[config.mk]
export PLATFORM = asap7
export DESIGN_NAME = mod_add_arbiter_flat
export DESIGN_NICKNAME = d
export VERILOG_FILES = /design/src/rtl/mod_add_pkg.sv /design/src/rtl/mod_add_arbiter_if.sv /design/src/rtl/mod_add_arbiter_mod_adder.sv /design/src/rtl/mod_add_arbiter.sv /design/src/flat_wrapper.sv
export SDC_FILE = /design/constraint.sdc
export NUM_CORES = 1
export LEC_CHECK = 0
export ABC_AREA = 1
export BUFFER_PORTS_ARGS = -buffer_cell BUFx4_ASAP7_75t_R
export CORE_MARGIN = 2.5
export CORE_UTILIZATION = 63
export CORNER = WC
export DETAILED_ROUTE_END_ITERATION = 7
export PLACE_DENSITY = 0.87
export SYNTH_ARGS = -nofsm -noshare
export SYNTH_HDL_FRONTEND = slang
export SYNTH_SLANG_ARGS = --single-unit
[constraint.sdc]
# times in ps, capacitances in fF
create_clock -name iClk -period 2140 [get_ports iClk]
set_input_delay 428 -clock iClk [delete_from_list [all_inputs] [get_ports iClk]]
set_output_delay 428 -clock iClk [all_outputs]
set_load 2 [all_outputs]
[src/rtl/mod_add_pkg.sv]
// Shared definitions for the modular-add arbiter slice.
// Contents: default widths, requester-id width helper, round-robin index helper.
package mod_add_pkg;

  localparam int unsigned DEF_BITWIDTH = 32;
  localparam int unsigned DEF_NUM_REQ  = 4;

  // Width of a requester index; never narrower than one bit.
  function automatic int unsigned id_width(input int unsigned n);
    return (n <= 1) ? 1 : $clog2(n);
  endfunction

  // Index visited 'step' positions after 'last' in a ring of 'n' requesters.
  function automatic int unsigned rr_index(input int unsigned last,
                                           input int unsigned step,
                                           input int unsigned n);
    return (last + step) % n;
  endfunction

endpackage

[src/rtl/mod_add_arbiter_if.sv]
// Request/response bus for mod_add_arbiter.
// master: requesters + response consumer (drive requests, modulus load, iRspReady).
// slave : the arbiter (drives oReqReady and the registered response).
interface mod_add_arbiter_if
  import mod_add_pkg::*;
#(
  parameter int unsigned BITWIDTH = DEF_BITWIDTH,
  parameter int unsigned NUM_REQ  = DEF_NUM_REQ
);

  localparam int unsigned IDW = id_width(NUM_REQ);

  logic                        iModLoad;
  logic [BITWIDTH-1:0]         iModIn;
  logic [NUM_REQ-1:0]          iReqValid;
  logic [NUM_REQ*BITWIDTH-1:0] iReqData0;
  logic [NUM_REQ*BITWIDTH-1:0] iReqData1;
  logic [NUM_REQ-1:0]          oReqReady;
  logic                        oRspValid;
  logic                        iRspReady;
  logic [BITWIDTH-1:0]         oRspData;
  logic [IDW-1:0]              oRspId;
  logic                        oRspErr;

  modport master (
    output iModLoad, iModIn, iReqValid, iReqData0, iReqData1, iRspReady,
    input  oReqReady, oRspValid, oRspData, oRspId, oRspErr
  );

  modport slave (
    input  iModLoad, iModIn, iReqValid, iReqData0, iReqData1, iRspReady,
    output oReqReady, oRspValid, oRspData, oRspId, oRspErr
  );

endinterface

[src/rtl/mod_add_arbiter_mod_adder.sv]
// mod_adder: combinational (a + b) mod m for operands already below m.
// Ports: a_i, b_i operands; m_i modulus; sum_c_o result (combinational).
// The sum is kept one bit wider so the carry out participates in the compare.
// m_i == 0 yields the plain truncated sum, since no sum is below zero.
module mod_adder
  import mod_add_pkg::*;
#(
  parameter int unsigned BITWIDTH = DEF_BITWIDTH
) (
  input  logic [BITWIDTH-1:0] a_i,
  input  logic [BITWIDTH-1:0] b_i,
  input  logic [BITWIDTH-1:0] m_i,
  output logic [BITWIDTH-1:0] sum_c_o
);

  logic [BITWIDTH:0] sum_w;
  logic [BITWIDTH:0] diff_w;

  always_comb begin
    sum_w   = {1'b0, a_i} + {1'b0, b_i};
    diff_w  = sum_w - {1'b0, m_i};
    sum_c_o = (sum_w < {1'b0, m_i}) ? sum_w[BITWIDTH-1:0] : diff_w[BITWIDTH-1:0];
  end

endmodule

[src/rtl/mod_add_arbiter.sv]
// mod_add_arbiter: round-robin arbiter sharing one modular adder among
// NUM_REQ requesters, with a single-entry registered response stage.
// Ports: iClk, iRst (async, active-high); bus (slave modport) carrying
//   modulus load, packed request operands/valids, one-hot oReqReady grant,
//   and the registered response oRspValid/oRspData/oRspId/oRspErr.
// Optional: define MOD_ADD_ARB_RANGE_CHECK_EN to flag operands >= modulus
//   on oRspErr; otherwise oRspErr is tied low.
module mod_add_arbiter
  import mod_add_pkg::*;
#(
  parameter int unsigned BITWIDTH = DEF_BITWIDTH,
  parameter int unsigned NUM_REQ  = DEF_NUM_REQ
) (
  input logic              iClk,
  input logic              iRst,
  mod_add_arbiter_if.slave bus
);

  localparam int unsigned IDW = id_width(NUM_REQ);

  logic                rsp_valid_q, rsp_valid_d;
  logic [BITWIDTH-1:0] rsp_data_q,  rsp_data_d;
  logic [IDW-1:0]      rsp_id_q,    rsp_id_d;
  logic [BITWIDTH-1:0] mod_q,       mod_d;
  logic [IDW-1:0]      ptr_q,       ptr_d;

  logic                free_c;
  logic                found_c;
  logic                accept_c;
  logic [IDW-1:0]      sel_c;
  logic [IDW-1:0]      cand_c;
  logic [NUM_REQ-1:0]  grant_c;
  logic [BITWIDTH-1:0] op_a_c;
  logic [BITWIDTH-1:0] op_b_c;
  logic [BITWIDTH-1:0] sum_c;

  assign free_c = !rsp_valid_q || bus.iRspReady;

  // Round-robin pick: first valid requester after the last granted one.
  always_comb begin
    grant_c = '0;
    sel_c   = '0;
    cand_c  = '0;
    found_c = 1'b0;
    for (int unsigned i = 0; i < NUM_REQ; i++) begin
      cand_c = IDW'(rr_index(32'(ptr_q), i + 1, NUM_REQ));
      if (!found_c && bus.iReqValid[cand_c]) begin
        found_c = 1'b1;
        sel_c   = cand_c;
      end
    end
    if (found_c && free_c && !iRst) begin
      grant_c[sel_c] = 1'b1;
    end
  end

  assign accept_c      = |grant_c;
  assign bus.oReqReady = grant_c;

  // Operand mux for the shared datapath.
  assign op_a_c = bus.iReqData0[32'(sel_c) * BITWIDTH +: BITWIDTH];
  assign op_b_c = bus.iReqData1[32'(sel_c) * BITWIDTH +: BITWIDTH];

  mod_adder #(
    .BITWIDTH (BITWIDTH)
  ) u_mod_adder (
    .a_i     (op_a_c),
    .b_i     (op_b_c),
    .m_i     (mod_q),
    .sum_c_o (sum_c)
  );

  // Next state: load on accept, drain on consume, otherwise hold.
  always_comb begin
    rsp_valid_d = rsp_valid_q;
    rsp_data_d  = rsp_data_q;
    rsp_id_d    = rsp_id_q;
    ptr_d       = ptr_q;
    mod_d       = mod_q;
    if (accept_c) begin
      rsp_valid_d = 1'b1;
      rsp_data_d  = sum_c;
      rsp_id_d    = sel_c;
      ptr_d       = sel_c;
    end else if (bus.iRspReady) begin
      rsp_valid_d = 1'b0;
    end
    if (bus.iModLoad) begin
      mod_d = bus.iModIn;
    end
  end

  // State registers; pointer resets so requester 0 is checked first.
  always_ff @(posedge iClk or posedge iRst) begin
    if (iRst) begin
      rsp_valid_q <= 1'b0;
      rsp_data_q  <= '0;
      rsp_id_q    <= '0;
      mod_q       <= '0;
      ptr_q       <= IDW'(NUM_REQ - 1);
    end else begin
      rsp_valid_q <= rsp_valid_d;
      rsp_data_q  <= rsp_data_d;
      rsp_id_q    <= rsp_id_d;
      mod_q       <= mod_d;
      ptr_q       <= ptr_d;
    end
  end

  assign bus.oRspValid = rsp_valid_q;
  assign bus.oRspData  = rsp_data_q;
  assign bus.oRspId    = rsp_id_q;

`ifdef MOD_ADD_ARB_RANGE_CHECK_EN
  logic rsp_err_q, rsp_err_d;
  logic range_err_c;

  // A zero modulus means "no reduction", so it never flags an error.
  assign range_err_c = (mod_q != '0) && ((op_a_c >= mod_q) || (op_b_c >= mod_q));

  always_comb begin
    rsp_err_d = rsp_err_q;
    if (accept_c) begin
      rsp_err_d = range_err_c;
    end
  end

  always_ff @(posedge iClk or posedge iRst) begin
    if (iRst) begin
      rsp_err_q <= 1'b0;
    end else begin
      rsp_err_q <= rsp_err_d;
    end
  end

  assign bus.oRspErr = rsp_err_q;
`else
  assign bus.oRspErr = 1'b0;
`endif

endmodule

[src/flat_wrapper.sv]
// flat-port wrapper written by rule: the top's interface ports become plain ports
module mod_add_arbiter_flat import mod_add_pkg::*;
#(
  parameter int unsigned BITWIDTH = DEF_BITWIDTH,
  parameter int unsigned NUM_REQ  = DEF_NUM_REQ
)
  (iClk, iRst, bus_iModLoad, bus_iModIn, bus_iReqValid, bus_iReqData0, bus_iReqData1, bus_iRspReady, bus_oReqReady, bus_oRspValid, bus_oRspData, bus_oRspId, bus_oRspErr);
  mod_add_arbiter_if #(.BITWIDTH(BITWIDTH), .NUM_REQ(NUM_REQ)) bus_i ();
  input logic iClk;
  input logic iRst;
  input wire logic [$bits(bus_i.iModLoad)-1:0] bus_iModLoad;
  input wire logic [$bits(bus_i.iModIn)-1:0] bus_iModIn;
  input wire logic [$bits(bus_i.iReqValid)-1:0] bus_iReqValid;
  input wire logic [$bits(bus_i.iReqData0)-1:0] bus_iReqData0;
  input wire logic [$bits(bus_i.iReqData1)-1:0] bus_iReqData1;
  input wire logic [$bits(bus_i.iRspReady)-1:0] bus_iRspReady;
  output wire logic [$bits(bus_i.oReqReady)-1:0] bus_oReqReady;
  output wire logic [$bits(bus_i.oRspValid)-1:0] bus_oRspValid;
  output wire logic [$bits(bus_i.oRspData)-1:0] bus_oRspData;
  output wire logic [$bits(bus_i.oRspId)-1:0] bus_oRspId;
  output wire logic [$bits(bus_i.oRspErr)-1:0] bus_oRspErr;
  assign bus_i.iModLoad = bus_iModLoad;
  assign bus_i.iModIn = bus_iModIn;
  assign bus_i.iReqValid = bus_iReqValid;
  assign bus_i.iReqData0 = bus_iReqData0;
  assign bus_i.iReqData1 = bus_iReqData1;
  assign bus_i.iRspReady = bus_iRspReady;
  assign bus_oReqReady = bus_i.oReqReady;
  assign bus_oRspValid = bus_i.oRspValid;
  assign bus_oRspData = bus_i.oRspData;
  assign bus_oRspId = bus_i.oRspId;
  assign bus_oRspErr = bus_i.oRspErr;
  mod_add_arbiter #(.BITWIDTH(BITWIDTH), .NUM_REQ(NUM_REQ)) u_core (.iClk(iClk), .iRst(iRst), .bus(bus_i));
endmodule
==> results of run 1 <==
==> kinds of logic after synthesis <==
family,synth area share
buffers and inverters,0.126
AND/OR/NAND/NOR,0.302
AO/OA/AOI/OAI,0.379
flip-flops,0.116
XOR/XNOR,0.0686
adder cells (fa/ha/maj),0.00772
other,0.000389
==> sequential cells by signal, summed over array words and instances, names as in the netlist <==
name / flops
u_core.bus.oRspData: 32
u_core.bus.oRspValid: 1
u_core.mod_q: 32
u_core.bus.oRspId: 2
u_core.ptr_q: 2
==> per-stage QoR <==
step / utilization / cells
2_1_floorplan: - / 2234
3_3_place_gp: 0.740 / 2638
3_5_place_dp: 0.740 / 2638
4_1_cts: 0.745 / 2654
5_1_grt: 0.745 / 2654
6_report: 0.745 / 2654
==> per-layer routing <==
metal	vias up	track usage
M2	9856	0.264
M3	1285	0.246
M5	2	0.0470
M6	0	0
M4	199	0.0701
M7	-	0
M1	7401	-
==> final cells by class <==
cell class	count	share of cell area
Tie cell	70	0.0117
Clock buffer	10	0.00430
Clock inverter	6	0.00212
Tap cell	138	0.0154
Timing Repair Buffer	350	0.136
Inverter	459	0.0780
Multi-Input combinational cell	1552	0.652
Sequential cell	69	0.100
==> layout by cell type (no fill, tap or decap), drive strengths merged, types with 2 or more instances in the layout <==
cell       count
FA             4
OR3            3
BUF          360
AO22           2
OAI21        318
XOR2          65
AND3          13
AOI21        332
INV          465
NAND3         40
AND2          39
OA21          16
NOR2         272
DFFASRHQN     69
AOI22         12
AO21          51
NAND2        327
XNOR2         31
MAJ            7
NOR3          11
TIEHI         69
AO221          2
AOI211         3
==> worst max-delay path by stage <==
stage / endpoint / cells after the start / from / slack (ps)
floorplan: u_core.bus.oRspData[11]$_DFFE_PP0P_ / 36 / bus_iReqValid[0] / 560
global placement: u_core.bus.oRspData[24]$_DFFE_PP0P_ / 32 / bus_iReqValid[0] / 280
detailed placement: u_core.bus.oRspData[24]$_DFFE_PP0P_ / 32 / bus_iReqValid[0] / 252
CTS: u_core.bus.oRspData[24]$_DFFE_PP0P_ / 32 / bus_iReqValid[0] / 357
global route: u_core.bus.oRspData[22]$_DFFE_PP0P_ / 32 / bus_iReqValid[0] / 277
finish: u_core.bus.oRspData[24]$_DFFE_PP0P_ / 32 / bus_iReqValid[0] / 321
==> tightest hold or removal path: cells and delay by family (launching register included) <==
family	cells	cell delay, ps
flops	1	84
compound gates	1	32
buf+inv	1	16
==> run metrics, run 1 <==
placer congestion estimate=0.613; routed len/inst=2.28 um; clk sinks=69; cell mode on critical path=NOR2x1; number of global-route vias before repair=17.8k; share of cells above drive strength 1=0.227; synthesized area per cell=0.104 um^2; Seq cells post-synth=69; storage element area=26.2 um^2; DP Area=259 um^2; GRT Resource Usage Total=0.128; wl on M2=1900 um; Reg clk slew, reported paths=42 ps; final setup margin=321 ps; CP required=2202 ps; CTS Root Cell=BUFx4; Final setup viols=0; placed wire-length estimate=5400 um; most area-consuming cells after synthesis=AOI21x1, OAI21x1, NAND2x1; I/O Pins=336; H-Tree Depth=3; WHS=104 ps; area delta synth->final=16.1%; WS Path Type=input port to register; area of all placed cells without fillers=261 um^2; n_diodes=0; crit share post-route=0.850; R2R Path End=u_core.bus.oRspData[24]$_DFFE_PP0P_; HP Class=register to register; final layout net count=2811; CTS Buf Count=9; Crit-path slowest cell=BUFx3; achievable frequency=550 MHz; crit path max fanout=41; GR Overflow Total=0; CP bufs+invs=8; top-count cell post-synth=INVx1; Hold Vio Cnt, Final=0; Reg2Reg Depth=29; Slew Viols, Final=0; hold depth=2; outcome=completed; worst r2r src=u_core.ptr_q[0]$_DFFE_PP1P_; RSZ-0062 raised after global routing=no; Synthesis Warnings=1; ys async rst share=1.00; Worst Path Arrival=1881 ps; Startpoint Class=input port; core area=350 um^2; postcts setup bufs=0; global-route wire length before repair=9340 um; die area=570 um^2; fillers=1864; Tmin final=1819 ps; number of max-cap violations=0; CP endpoint kind=register; Port Buffer Count=334; ys flop type=DFFASRHQNx1; hold buffer count at CTS=0; Post-DRT Antenna Nets=0; Via Count=18.7k; vias per inst=7.06; TritonCTS clock tree=built; DRT Pass-1 Iters=5; library cells used by synthesis=42; Core Rows=69; Yosys top cell area share=0.172; hold_sp=u_core.bus.oRspId[1]$_DFFE_PP0P_; Post-Syn Area=225 um^2; multi-input logic area=170 um^2; sequential share of the synthesized area=0.116; clk_skew=8.46 ps; Critical Path Max Stage Delay=138 ps; Endpoint, Worst Hold=u_core.bus.oRspId[1]$_DFFE_PP0P_; R2R Setup Slk=447 ps; highest routed layer=M6; Starting DRT DRC Count=366; largest area contributor in the netlist=AOI21x1; Chip Height=23.9 um; M4 routed WL=998 um; worst skew pair latency=99 ps; largest net degree at the start of global routing=65; Top delay family on crit path=simple AND/OR/NAND/NOR gates; Resized cells post-CTS=0; Routed WL=6050 um; Initial Util=0.642; DR DRC count=0; pre-CTS WS=252 ps; routed wl M3=2760 um; Relative slew margins=0.115; final setup TNS=0 ps; Slew @ Worst Pin=283 ps; Max Root-Sink Buffers=2; Die Wd=23.9 um; Post-synth top cells=INVx1, AOI21x1, OAI21x1; Post-Synthesis Cells=2166
Power of run 1 is not shown: default switching activity piles up to over one toggle a cycle in this logic, so the estimate is an artifact.
==> inputs of run 2 (changes only) <==
--- a/config.mk
+++ b/config.mk
@@ -5,13 +5,13 @@
 export SDC_FILE = /design/constraint.sdc
 export NUM_CORES = 1
 export LEC_CHECK = 0
-export ABC_AREA = 1
+export ABC_AREA = 0
 export BUFFER_PORTS_ARGS = -buffer_cell BUFx4_ASAP7_75t_R
 export CORE_MARGIN = 2.5
-export CORE_UTILIZATION = 63
+export CORE_UTILIZATION = 51
 export CORNER = WC
 export DETAILED_ROUTE_END_ITERATION = 7
-export PLACE_DENSITY = 0.87
+export PLACE_DENSITY = 0.78
 export SYNTH_ARGS = -nofsm -noshare
 export SYNTH_HDL_FRONTEND = slang
 export SYNTH_SLANG_ARGS = --single-unit
==> constraint.sdc (replaced) <==
# times in ps, capacitances in fF
create_clock -name iClk -period 1460 [get_ports iClk]
set_input_delay 292 -clock iClk [delete_from_list [all_inputs] [get_ports iClk]]
set_output_delay 292 -clock iClk [all_outputs]
set_load 2 [all_outputs]
==> run metrics, run 2 <==
Synthesis Warnings=1; VDD IR max=1740 uV; worst setup path start=bus_iReqValid[3]; hold_sp=u_core.bus.oRspData[20]$_DFFE_PP0P_; placed wire-length estimate=4580 um; share of cells above drive strength 1=0.614; Initial Util=0.524; Seq cells post-synth=69; outcome=completed; area delta synth->final=30.3%; HP Class=register to register; n_diodes=0; Via Count=16.0k; Relative slew margins=0.159; Hold Vio Cnt, Final=0; library cells used by synthesis=46; wl on M2=1690 um; DR DRC count=0; most frequent cells in the layout=BUFx4, BUFx2, OA21x2, OA211x2, AO21x1; Core Rows=66; ys async rst share=1.00; Post-DRT Antenna Nets=0; number of max-cap violations=0; GRT Resource Usage Total=0.113; routed len/inst=2.55 um; Post-Syn Area=169 um^2; Routed WL=5260 um; hold buffer count at CTS=0; WHS=84.6 ps; ys flop type=DFFASRHQNx1; CTS Root Cell=BUFx4; CP required=1540 ps; worst r2r src=u_core.ptr_q[0]$_DFFE_PP1P_; crit path max fanout=18; achievable frequency=701 MHz; placed insts=2050; core area=323 um^2; largest area contributor in the netlist=DFFASRHQNx1; Starting DRT DRC Count=506; most area-consuming cells after synthesis=DFFASRHQNx1, OA211x2, OA21x2; TritonCTS clock tree=built; RSZ-0062 raised after global routing=no; worst skew pair latency=92 ps; routed wl M3=2280 um; vias per inst=7.72; Slew @ Worst Pin=269 ps; postcts setup bufs=0; clk sinks=69; fin cells=2065; crit share post-route=0.978; Pwr Total=1040 uW; H-Tree Depth=3; Post-Synthesis Cells=1409; sequential share of the synthesized area=0.154; Port Buffer Count=334; Startpoint Class=input port; Chip Height=23.2 um; die area=540 um^2; I/O Pins=336; WS Path Type=input port to register; Yosys top cell area share=0.154; GR Overflow Total=0; clk_skew=6.96 ps; Final setup viols=0; Post-synth top cells=OA211x2, OA21x2, AO21x1; global-route wire length before repair=7860 um; final layout net count=2229; number of global-route vias before repair=14.6k; Resized cells post-CTS=0; CP endpoint kind=register; most common cell after layout, fill and taps aside=BUFx4; M4 routed WL=956 um; Reg clk slew, reported paths=33 ps; synthesized area per cell=0.120 um^2; Tmin final=1427 ps; largest net degree at the start of global routing=84; Die Wd=23.2 um; placer congestion estimate=0.573; Worst Path Arrival=1507 ps; LEAKAGE=2.51 uW; PwrDens=4690 nW/um^2; Slew Viols, Final=0; Max Root-Sink Buffers=2; CTS Buf Count=9; DRT Pass-1 Iters=4
[run 2: cell count changes in the layout (fill, tap and decap cells not counted), sizes merged, moves of 30 or more]
cell	delta
AND2	+87
AOI21	-305
NOR2	-250
AO221	+83
INV	-387
BUF	+203
AND3	+30
NAND3	-32
OA211	+141
OA21	+125
AO21	+88
NAND2	-246
OAI21	-297
OR2	+34
[run 2: cell families (layout without fill, tap and decap cells)]
group	Yosys count	count (layout)	synth area share
other	2	70	0.000516
and+or+nand+nor	390	390	0.213
buffers and inverters	185	641	0.0680
xor gates and xnor gates	110	110	0.104
AOI/OAI and AO/OA	619	619	0.432
adders and majority gates	34	34	0.0280
DFF	69	69	0.154
[run 2: cell type report]
type	count	area [um^2]
fillers	1869	102
multi-input cells	1153	132
tie cells	70	3.06
repair buffers	548	50.8
inverters	78	3.50
well taps	132	3.85
flip-flops and latches	69	26.2
clock buffers	15	1.72
[run 2: per-stage QoR]
stage	setup WS (ps)	cell area, um^2	util	TNS [ps]
after global routing	7.14	221	0.683	0
after CTS	41.7	221	0.683	0
after global placement	-32.5	219	0.678	-475
after floorplan	-46.8	173	-	-198
final	32.7	221	0.683	0
after detailed placement	-53.0	219	0.678	-822
[run 2: layer usage]
| layer | up-vias | GRT usage | part of all wire |
|---|---|---|---|
| M7 | - | 0 | 0 |
| M6 | 0 | 0 | 0.00038 |
| M5 | 4 | 0.0440 | 0.063 |
| M4 | 186 | 0.0820 | 0.18 |
| M3 | 1154 | 0.207 | 0.43 |
| M2 | 8384 | 0.226 | 0.32 |
| M1 | 6222 | - | - |
[run 2: path summary, 6_finish.rpt]
| check | cells after the start | to | slack, ps |
|---|---|---|---|
| setup / recovery | 26 | u_core.bus.oRspData[24]$_DFFE_PP0P_ | 33 |
| hold / removal | 1 | u_core.bus.oRspData[20]$_DFFE_PP0P_ | 85 |
| setup reg to reg | 25 | u_core.bus.oRspData[24]$_DFFE_PP0P_ | 114 |
| hold reg to reg | 1 | u_core.bus.oRspData[20]$_DFFE_PP0P_ | 85 |
| max in group asynchronous | 3 | u_core.ptr_q[0]$_DFFE_PP1P_ | 959 |
| min in group asynchronous | 2 | u_core.bus.oRspData[2]$_DFFE_PP0P_ | 249 |
[run 2: where the power goes]
group          switching, uW  internal (uW)  leakage, uW
registers               9.49           60.7        0.177
clock network           14.6           16.5       0.0295
logic                    409            523         2.30
total                    433            600         2.51
[run 2: critical path, stage by stage]
cell	delay, ps
BUFx4	36
OR2x2	38
OA31x2	71
OA211x2	74
AO221x1	47
OA21x2	30
AND2x4	32
FAx1	67
BUFx3	40
FAx1	36
INVx1	31
FAx1	68
FAx1	83
NAND2x1	36
AO32x1	40
AO21x1	26
OA22x2	36
MAJx2	38
OA221x2	34
AO21x1	39
AO221x1	57
AND4x1	49
OR2x2	29
XNOR2x2	53
OR4x1	60
OA211x2	59
(Power assumes the default switching activity.)
==> inputs of run 3 (changes only) <==
--- a/config.mk
+++ b/config.mk
@@ -8,10 +8,11 @@
 export ABC_AREA = 0
 export BUFFER_PORTS_ARGS = -buffer_cell BUFx4_ASAP7_75t_R
 export CORE_MARGIN = 2.5
-export CORE_UTILIZATION = 51
+export CORE_UTILIZATION = 56
 export CORNER = WC
 export DETAILED_ROUTE_END_ITERATION = 7
-export PLACE_DENSITY = 0.78
+export HOLD_SLACK_MARGIN = 15.0
+export PLACE_DENSITY = 0.89
 export SYNTH_ARGS = -nofsm -noshare
 export SYNTH_HDL_FRONTEND = slang
 export SYNTH_SLANG_ARGS = --single-unit
==> constraint.sdc (replaced) <==
# times in ps, capacitances in fF
create_clock -name iClk -period 1622 [get_ports iClk]
set_input_delay 324.4 -clock iClk [delete_from_list [all_inputs] [get_ports iClk]]
set_output_delay 324.4 -clock iClk [all_outputs]
set_load 2 [all_outputs]
==> run metrics, run 3 (same netlist as run 2, synthesis figures left out) <==
DRT Pass-1 Iters=6; Hold Vio Cnt, Final=0; CTS Buf Count=9; LEAKAGE=2.25 uW; fin cells=1876; H-Tree Depth=3; Initial Util=0.575; area delta synth->final=21.7%; DP Area=205 um^2; most frequent cells in the layout=BUFx4, OA21x2, OA211x2; Final Util=0.700; achievable frequency=665 MHz; CP endpoint kind=register; placed insts=1860; postcts setup bufs=0; routed wl M3=2230 um; Die Wd=22.4 um; crit share post-route=0.927; clk_skew=7.26 ps; CP required=1679 ps; die area=502 um^2; Slew Viols, Final=0; Relative slew margins=0.267; DR DRC count=0; Core Rows=63; placer congestion estimate=0.610; WHS=83.9 ps; Slew @ Worst Pin=235 ps; GR Overflow Total=0; TritonCTS clock tree=built; PwrDens=4060 nW/um^2; Post-DRT Antenna Nets=0; n_diodes=0; Tmin final=1504 ps; Chip Height=22.4 um; WS Path Type=input port to register; wl on M2=1590 um; area of all placed cells without fillers=206 um^2; placed wire-length estimate=4410 um; outcome=completed; crit path max fanout=51; Starting DRT DRC Count=606; Final setup viols=0; highest routed layer=M6; number of max-cap violations=0; core area=295 um^2; worst skew pair latency=94 ps; number of global-route vias before repair=14.0k; Max Root-Sink Buffers=2; Via Count=15.5k; clk sinks=69; HP Class=register to register; I/O Pins=336; hold buffer count at CTS=0; final setup TNS=0 ps; vias per inst=8.29; Startpoint Class=input port; M4 routed WL=1050 um; Worst Path Arrival=1561 ps; most common cell after layout, fill and taps aside=BUFx4; CTS Root Cell=BUFx4; GRT Resource Usage Total=0.118; final layout net count=2045; global-route wire length before repair=7680 um; share of cells above drive strength 1=0.573; VDD IR max=1520 uV; largest net degree at the start of global routing=72; Resized cells post-CTS=0; Reg clk slew, reported paths=38 ps; Routed WL=5190 um; RSZ-0062 raised after global routing=no; Port Buffer Count=334; routed len/inst=2.76 um
-- run 3: worst max-delay path: stages --
cell and delay (ps):
BUFx4 40, OR2x2 40, OA31x2 69, BUFx2 102, OA211x2 102, AO21x1 35
OA21x2 52, XOR2x2 78, AND4x1 84, NOR2x1 27, OA211x2 59, AO21x1 35
OR4x1 56, OA211x2 62, AO211x2 36, OA211x2 55, AO221x1 51, OA21x2 52
BUFx5 56, OR3x1 49, OA211x2 57, AOI21x1 21
-- run 3: routing by layer --
layer | track usage | up-vias
M1 | - | 5855
M2 | 0.230 | 8120
M3 | 0.212 | 1369
M4 | 0.0937 | 197
M5 | 0.0457 | 2
M6 | 0 | 0
M7 | 0 | -
-- run 3: final cells by class --
cell class | count | area (um^2)
clock buffers | 10 | 1.12
clock inverters | 6 | 0.554
fillers | 1579 | 88.5
inverters | 78 | 3.48
multi-input cells | 1153 | 132
flip-flops and latches | 69 | 26.2
well taps | 126 | 3.67
tie cells | 70 | 3.06
repair buffers | 364 | 36.6
-- run 3: power breakdown --
group          switching (uW)  internal [uW]
clock                    15.7           11.5
combinational             348            398
sequential               8.80           54.6
-- run 3: final timing paths --
kind / startpoint / to / slack [ps] / cells after the start
worst max-delay path: bus_iReqValid[3] / u_core.bus.oRspData[1]$_DFFE_PP0P_ / 118 / 22
worst min-delay path: u_core.bus.oRspId[0]$_DFFE_PP0P_ / u_core.bus.oRspId[0]$_DFFE_PP0P_ / 84 / 1
worst max register to register: u_core.ptr_q[0]$_DFFE_PP1P_ / u_core.bus.oRspData[1]$_DFFE_PP0P_ / 232 / 21
worst min register to register: u_core.bus.oRspId[0]$_DFFE_PP0P_ / u_core.bus.oRspId[0]$_DFFE_PP0P_ / 84 / 1
max in group asynchronous: iRst / u_core.ptr_q[1]$_DFFE_PP1P_ / 1096 / 3
min in group asynchronous: iRst / u_core.bus.oRspData[10]$_DFFE_PP0P_ / 276 / 2
-- run 3: stage by stage --
step | power, uW | setup slack, ps
after floorplan | 715 | 65.5
after CTS | 833 | 136
after global placement | 794 | 50.9
after detailed placement | 806 | 37.2
final | 839 | 118
after global routing | 868 | 85.3
